`config.mk`:
```
export PLATFORM = asap7
export DESIGN_NAME = mem_stream_loader
export DESIGN_NICKNAME = d
export VERILOG_FILES = /design/src/rtl/mem_loader_pkg.sv /design/src/rtl/mem_read_tracker.sv /design/src/rtl/mem_stream_loader.sv
export SDC_FILE = /design/constraint.sdc
export NUM_CORES = 1
export LEC_CHECK = 0
export ABC_AREA = 0
export BUFFER_PORTS_ARGS = -buffer_cell BUFx2_ASAP7_75t_R
export CAP_MARGIN = 25
export CORE_MARGIN = 1.5
export CORE_UTILIZATION = 51
export CORNER = TC
export CTS_CLUSTER_SIZE = 20
export DETAILED_ROUTE_END_ITERATION = 8
export PLACE_DENSITY = 0.76
export SYNTH_ARGS = -nofsm -noshare
export SYNTH_HDL_FRONTEND = slang
export SYNTH_SLANG_ARGS = --single-unit
```
`constraint.sdc`:
```
# times in ps, capacitances in fF
create_clock -name i_clk -period 1175 [get_ports i_clk]
set_clock_uncertainty 10 [all_clocks]
set_input_delay 176.25 -clock i_clk [delete_from_list [all_inputs] [get_ports i_clk]]
set_output_delay 176.25 -clock i_clk [all_outputs]
set_load 2 [all_outputs]
```
`src/rtl/mem_loader_pkg.sv`:
```
// Shared definitions for the stream-to-memory loader.
//   loader_state_e : loader FSM states
//   read_lat()     : memory read latency in cycles (1 without an output register, 2 with)
package mem_loader_pkg;

  typedef enum logic [2:0] {
    StIdle,
    StWrite,
    StVerify,
    StFlush,
    StDone
  } loader_state_e;

  function automatic int unsigned read_lat(input bit output_reg_true);
    return output_reg_true ? 32'd2 : 32'd1;
  endfunction

endpackage

```
`src/rtl/mem_read_tracker.sv`:
```
// Read-back tracker for the loader's verify pass.
// Tags each issued read through a READ_LAT-deep valid pipe. Each tagged rd_data word is
// added into a running checksum.
//   i_clk, i_reset : clock, asynchronous active-high reset
//   i_clear        : clears the checksum (new load accepted)
//   i_issue        : a read address is presented this cycle
//   i_rd_data      : memory read data, valid READ_LAT cycles after its issue
//   o_rsum         : additive read-side checksum, modulo 2**DATA_WIDTH
//   o_empty        : no reads in flight
module mem_read_tracker
  import mem_loader_pkg::*;
#(
  parameter int unsigned DATA_WIDTH = 16,
  parameter int unsigned READ_LAT   = 1
) (
  input  logic                  i_clk,
  input  logic                  i_reset,
  input  logic                  i_clear,
  input  logic                  i_issue,
  input  logic [DATA_WIDTH-1:0] i_rd_data,
  output logic [DATA_WIDTH-1:0] o_rsum,
  output logic                  o_empty
);

  logic [READ_LAT-1:0]   r_vld;
  logic [READ_LAT-1:0]   w_vld_d;
  logic [DATA_WIDTH-1:0] r_rsum;

  // Shift towards the MSB. The MSB marks the cycle in which rd_data belongs to an issue.
  always_comb begin
    w_vld_d    = r_vld << 1;
    w_vld_d[0] = i_issue;
  end

  always_ff @(posedge i_clk or posedge i_reset) begin
    if (i_reset) begin
      r_vld  <= '0;
      r_rsum <= '0;
    end else begin
      r_vld <= w_vld_d;
      if (i_clear) begin
        r_rsum <= '0;
      end else if (r_vld[READ_LAT-1]) begin
        r_rsum <= r_rsum + i_rd_data;
      end
    end
  end

  always_comb begin
    o_rsum  = r_rsum;
    o_empty = (r_vld == '0);
  end

endmodule

```
`src/rtl/mem_stream_loader.sv`:
```
// Loads a valid/ready word stream into a memory write port. Words go to consecutive
// addresses from a programmable base, and the address wraps at the top of memory. After
// the load, the block can read the same region back and compare additive checksums.
//   i_clk, i_reset           : clock, asynchronous active-high reset
//   i_start                  : one-cycle pulse, accepted only when idle
//   i_base_addr, i_length    : first address and word count (0..2**ADDR_WIDTH), sampled on start
//   i_s_valid/i_s_data       : input stream; o_s_ready completes the handshake
//   o_wr_en/addr/data        : memory write port (registered)
//   o_rd_addr, i_rd_data     : memory read port, READ_LAT cycles of latency
//   o_busy, o_done           : activity flag and one-cycle completion pulse
//   o_pass, o_checksum       : verify result and write-side checksum, held until next start
module mem_stream_loader
  import mem_loader_pkg::*;
#(
  parameter int unsigned DATA_WIDTH = 16,
  parameter int unsigned ADDR_WIDTH = 8,
  parameter string       OUTPUT_REG = "FALSE",
  parameter string       VERIFY     = "TRUE"
) (
  input  logic                  i_clk,
  input  logic                  i_reset,
  input  logic                  i_start,
  input  logic [ADDR_WIDTH-1:0] i_base_addr,
  input  logic [ADDR_WIDTH:0]   i_length,
  input  logic                  i_s_valid,
  input  logic [DATA_WIDTH-1:0] i_s_data,
  output logic                  o_s_ready,
  output logic                  o_wr_en,
  output logic [ADDR_WIDTH-1:0] o_wr_addr,
  output logic [DATA_WIDTH-1:0] o_wr_data,
  output logic [ADDR_WIDTH-1:0] o_rd_addr,
  input  logic [DATA_WIDTH-1:0] i_rd_data,
  output logic                  o_busy,
  output logic                  o_done,
  output logic                  o_pass,
  output logic [DATA_WIDTH-1:0] o_checksum
);

  localparam int unsigned ReadLat  = read_lat(OUTPUT_REG == "TRUE");
  localparam bit          DoVerify = (VERIFY == "TRUE");
  localparam int unsigned CntW     = ADDR_WIDTH + 1;

  loader_state_e r_state, w_state_d;

  logic [CntW-1:0]       r_len;
  logic [ADDR_WIDTH-1:0] r_wr_ptr;
  logic [CntW-1:0]       r_wr_cnt;
  logic [DATA_WIDTH-1:0] r_wsum;
  logic                  r_wr_en;
  logic [ADDR_WIDTH-1:0] r_wr_addr;
  logic [DATA_WIDTH-1:0] r_wr_data;
  logic [ADDR_WIDTH-1:0] r_rd_addr;
  logic [CntW-1:0]       r_rd_cnt;
  logic [DATA_WIDTH-1:0] r_checksum;
  logic                  r_pass;

  logic                  w_start_acc;
  logic                  w_ready;
  logic                  w_hs;
  logic                  w_last_wr;
  logic                  w_issue;
  logic                  w_last_rd;
  logic                  w_rd_empty;
  logic                  w_pass_now;
  logic [DATA_WIDTH-1:0] w_rsum;

  always_comb begin
    w_start_acc = (r_state == StIdle) && i_start;
    // Ready drops as soon as the count is reached, independent of the state change.
    w_ready     = (r_state == StWrite) && (r_wr_cnt != r_len);
    w_hs        = w_ready && i_s_valid;
    w_last_wr   = w_hs && (r_wr_cnt == r_len - CntW'(1));
    // The first verify cycle still carries the final write pulse. Holding off the first
    // read until that write has landed keeps read-after-write to one address safe.
    w_issue     = (r_state == StVerify) && !r_wr_en;
    w_last_rd   = w_issue && (r_rd_cnt == r_len - CntW'(1));
    w_pass_now  = !DoVerify || (r_wsum == w_rsum);
  end

  always_comb begin
    w_state_d = r_state;
    unique case (r_state)
      StIdle: begin
        if (i_start) w_state_d = (i_length == '0) ? StDone : StWrite;
      end
      StWrite: begin
        if (w_last_wr) w_state_d = DoVerify ? StVerify : StDone;
      end
      StVerify: begin
        if (w_last_rd) w_state_d = StFlush;
      end
      StFlush: begin
        if (w_rd_empty) w_state_d = StDone;
      end
      StDone: begin
        w_state_d = StIdle;
      end
      default: begin
        w_state_d = StIdle;
      end
    endcase
  end

  always_ff @(posedge i_clk or posedge i_reset) begin
    if (i_reset) begin
      r_state    <= StIdle;
      r_len      <= '0;
      r_wr_ptr   <= '0;
      r_wr_cnt   <= '0;
      r_wsum     <= '0;
      r_wr_en    <= 1'b0;
      r_wr_addr  <= '0;
      r_wr_data  <= '0;
      r_rd_addr  <= '0;
      r_rd_cnt   <= '0;
      r_checksum <= '0;
      r_pass     <= 1'b0;
    end else begin
      r_state <= w_state_d;
      r_wr_en <= w_hs;

      if (w_start_acc) begin
        r_len     <= i_length;
        r_wr_ptr  <= i_base_addr;
        r_wr_cnt  <= '0;
        r_wsum    <= '0;
        r_rd_addr <= i_base_addr;
        r_rd_cnt  <= '0;
      end

      if (w_hs) begin
        r_wr_addr <= r_wr_ptr;
        r_wr_data <= i_s_data;
        r_wr_ptr  <= r_wr_ptr + ADDR_WIDTH'(1);
        r_wr_cnt  <= r_wr_cnt + CntW'(1);
        r_wsum    <= r_wsum + i_s_data;
      end

      if (w_issue) begin
        r_rd_addr <= r_rd_addr + ADDR_WIDTH'(1);
        r_rd_cnt  <= r_rd_cnt + CntW'(1);
      end

      // Capture the result so it stays visible after the done pulse.
      if (r_state == StDone) begin
        r_checksum <= r_wsum;
        r_pass     <= w_pass_now;
      end
    end
  end

  mem_read_tracker #(
    .DATA_WIDTH(DATA_WIDTH),
    .READ_LAT  (ReadLat)
  ) u_read_tracker (
    .i_clk    (i_clk),
    .i_reset  (i_reset),
    .i_clear  (w_start_acc),
    .i_issue  (w_issue),
    .i_rd_data(i_rd_data),
    .o_rsum   (w_rsum),
    .o_empty  (w_rd_empty)
  );

  always_comb begin
    o_s_ready  = w_ready;
    o_wr_en    = r_wr_en;
    o_wr_addr  = r_wr_addr;
    o_wr_data  = r_wr_data;
    o_rd_addr  = r_rd_addr;
    o_busy     = w_start_acc || (r_state inside {StWrite, StVerify, StFlush});
    o_done     = (r_state == StDone);
    // During the done cycle the live result is shown. Afterwards the captured copy is shown.
    o_checksum = (r_state == StDone) ? r_wsum : r_checksum;
    o_pass     = (r_state == StDone) ? w_pass_now : r_pass;
  end

endmodule
```
==> reports/results.tsv <==
metric	value	unit
status	completed	
cts_hold_buf	0	
detail-route-antenna-nets	0	
grt_pass1_wl	4.20	mm
synth_flop_cell	DFFASRHQNx1_ASAP7_75t_R	
p_seq_share	30.4	%
maxCapViolCount	0	
cts_tree	built	
cp_data_required_time	989	ps
postSynth.asyncResetShare	100	%
cts_resized	0	
port-buffer-count	105	
firstDrtPassIters	4	
swShare	39.9	%
path_clk_slew	15	ps
flow.area_growth_from_synthesis	14.4	%
first_global_vias	8211	
groute.layer.m2.usage	21.2	%
max_freq	1530	MHz
power.density	5620	mW/mm^2
groute.layer.m3.usage	19.3	%
worst_r2r_path_depth	11	
cts_htree_levels	4	
worst_pin_slew	244	ps
postSynthCellCount	932	
pre_cts_ws	539	ps
finish.instance_area	144	sq um
drt_iter0_markers	290	
critical_path.slowest_cell	DFFASRHQNx1_ASAP7_75t_R	
synth_cell_types	45	
vdd.ir_drop.worst	2.28	mV
detailed_place_hpwl	1.99	mm
timing.final.ws_setup	522	ps
slowest_delay	89	ps
grt.overflow.total	0	
syn_area_per_cell	0.135	sq um
power.share.combinational	53.3	%
critical_path_capture_point_type	primary output	
die_h	18.7	um
placedInstanceArea	139	sq um
r2r-end	r_state[0]	
worst_hold_path_type	flop to flop	
insertedDiodeCount	0	
cellInternalPower	486	uW
ys_warn_count	1	
grt_setup_unrepaired	false	
dieArea	350	sq um
clk-insertion-delay-late	85	ps
cp_top_family	simple AND/OR/NAND/NOR gates	
drc_errors	0	
hold_end	r_pass	
ys_seq_area_share	36.4	%
finalSetupViolCount	0	
worstSetupPathType	flop to primary output	
grt_max_degree	65	
drive_above_1_share	37.3	%
p_leak	101	nW
post-cts-setup-buffers	0	
timing.hold.ws	45.8	ps
clock-sinks	121	
cp.buffers_inverters	1	
drv_slew	0	
route.vias.total	9265	
worst_slew_margin_relative_to_its_limit	23.8	%
finalCoreUtilization	59.8	%
holdCritStartpoint	r_pass	
regToRegSetupSlack	545	ps
reg2reg_from	r_len[0]	
layout_worst_path_cycle_share	55.6	%
final_hold_viol_count	0	
m4_layer_usage_reported_by_global_route	2.49	%
worst-endpoint-arrival	466	ps
grt.busiest_layer	M2	
worstPathCellList	NAND2x1, OR2x2, OR5x1, OR4x1, OR4x1, OAI21x1, BUFx2	
synth-seq-cells	121	
critPathLaunchType	flop	
nets	1189	
gp_congestion	0.579	
design.portCount	106	
fillCellCount	1308	
power_switching	323	uW
initial_core_util	52.3	%
avgViaCountPerCell	7.35	
worst_path_fanout_max	33	
placeableCoreArea	241	sq um
timing.setup.tns	0	ps
synth_area	126	sq um
route.detailed.wl_per_inst	2.13	um
min_period	653	ps
track_usage	9.25	%
clock_power_share	16.2	%
ctsRootBufferMaster	BUFx4_ASAP7_75t_R	
totalWireLength	2.68	mm
row_count	57	
maximum_buffer_depth_of_the_clock_tree	2	
worst_hold_path.num_cells	1	
crit_top_cell	OR4x1_ASAP7_75t_R	
inserted_clock_buffers	17	
fp.dieW	18.7	um
==> worst reg2reg max path, delay by kind of cell, from the launching register on <==
kind	cells	stage delay, ps
xor+xnor	1	38
compound gates	3	81
buf+inv	2	178
simple gates	5	218
flops	1	86
==> layout make-up <==
class                      instances  area [sq um]  area share (%)
tie                              121          5.29            3.67
sequential                       121          45.9            31.8
tap                              114          3.32            2.31
inverter                         128          5.69            3.95
timing repair buffer             108          7.92            5.50
multi-input combinational        637          70.9            49.2
clock buffer                      20          3.95            2.74
clock inverter                    12          1.09           0.759
==> cells in the mapped netlist, drive strengths merged, types with 12 or more instances <==
cell type | number | area (sq um)
INV | 128 | 5.66
DFFASRHQN | 121 | 45.9
NAND2 | 66 | 5.83
AO21 | 63 | 5.53
OA21 | 63 | 6.43
XNOR2 | 50 | 8.02
AND2 | 45 | 3.94
AND3 | 45 | 3.94
BUF | 45 | 3.46
OR3 | 40 | 3.50
OAI21 | 35 | 4.08
OR2 | 34 | 2.97
XOR2 | 28 | 4.49
OA211 | 27 | 3.15
NOR2 | 18 | 1.57
OR4 | 16 | 1.63
MAJ | 13 | 1.71
AO32 | 12 | 1.40
==> power groups by stage <==
stage	Clock [mW]	Combinational, mW	Sequential, mW
2_1_floorplan	0	0.387	0.226
6_report	0.131	0.432	0.246
5_1_grt	0.136	0.452	0.250
4_1_cts	0.132	0.433	0.246
3_5_place_dp	0	0.430	0.249
3_3_place_gp	0	0.427	0.248
==> registers in the layout, indices dropped and copies added (netlist names) <==
register,flops
r_rd_cnt,9
o_wr_en,1
u_read_tracker.r_vld,1
u_read_tracker.o_rsum,16
r_state,3
r_checksum,16
o_wr_addr,8
r_len,9
r_wr_ptr,8
o_wr_data,16
r_pass,1
r_wr_cnt,9
o_rd_addr,8
r_wsum,16
==> cells in the final DEF, fill, tap and decap left out, types with 40 or more instances in the layout <==
cell	instances
DFFASRHQNx1_ASAP7_75t_R	121
OA21x2_ASAP7_75t_R	63
BUFx2_ASAP7_75t_R	105
NAND2x1_ASAP7_75t_R	65
OR3x1_ASAP7_75t_R	40
XNOR2x2_ASAP7_75t_R	50
TIEHIx1_ASAP7_75t_R	121
AND3x1_ASAP7_75t_R	45
INVx1_ASAP7_75t_R	124
AND2x2_ASAP7_75t_R	45
AO21x1_ASAP7_75t_R	62
==> kinds of logic (layout without fill, tap and decap cells) <==
family                     after synthesis  in the layout  synth area share (%)
and+or+nand+nor                        293            293                  21.7
AOI/OAI and AO/OA                      251            251                  23.0
DFF                                    121            121                  36.4
buffers and inverters                  173            268                  7.24
other                                    1            121                0.0347
xor gates and xnor gates                78             78                  9.93
adders and majority gates               15             15                  1.68
==> how the worst max path moves through the flow <==
stage	start	endpoint	slack [ps]	depth (start not counted)
finish	r_state[1]	o_pass	522	7
global route	r_state[1]	o_pass	503	7
CTS	r_state[1]	o_pass	519	7
detailed placement	i_s_valid	r_state[0]	539	10
global placement	i_s_valid	r_state[0]	543	10
floorplan	i_reset	o_rd_addr[0]	664	1
==> routing by layer <==
metal,vias to the layer above,routed length [um]
M7,-,0
M6,0,3
M3,600,1370
M2,5118,965
M1,3459,-
M4,86,263
M5,2,76
==> metrics by stage <==
step / power (mW) / cells
after detailed placement: 0.679 / 1229
after CTS: 0.811 / 1261
after global routing: 0.839 / 1261
after floorplan: 0.614 / 1052
final: 0.809 / 1261
after global placement: 0.675 / 1229
Note: power is estimated with default switching activity, not from simulation.
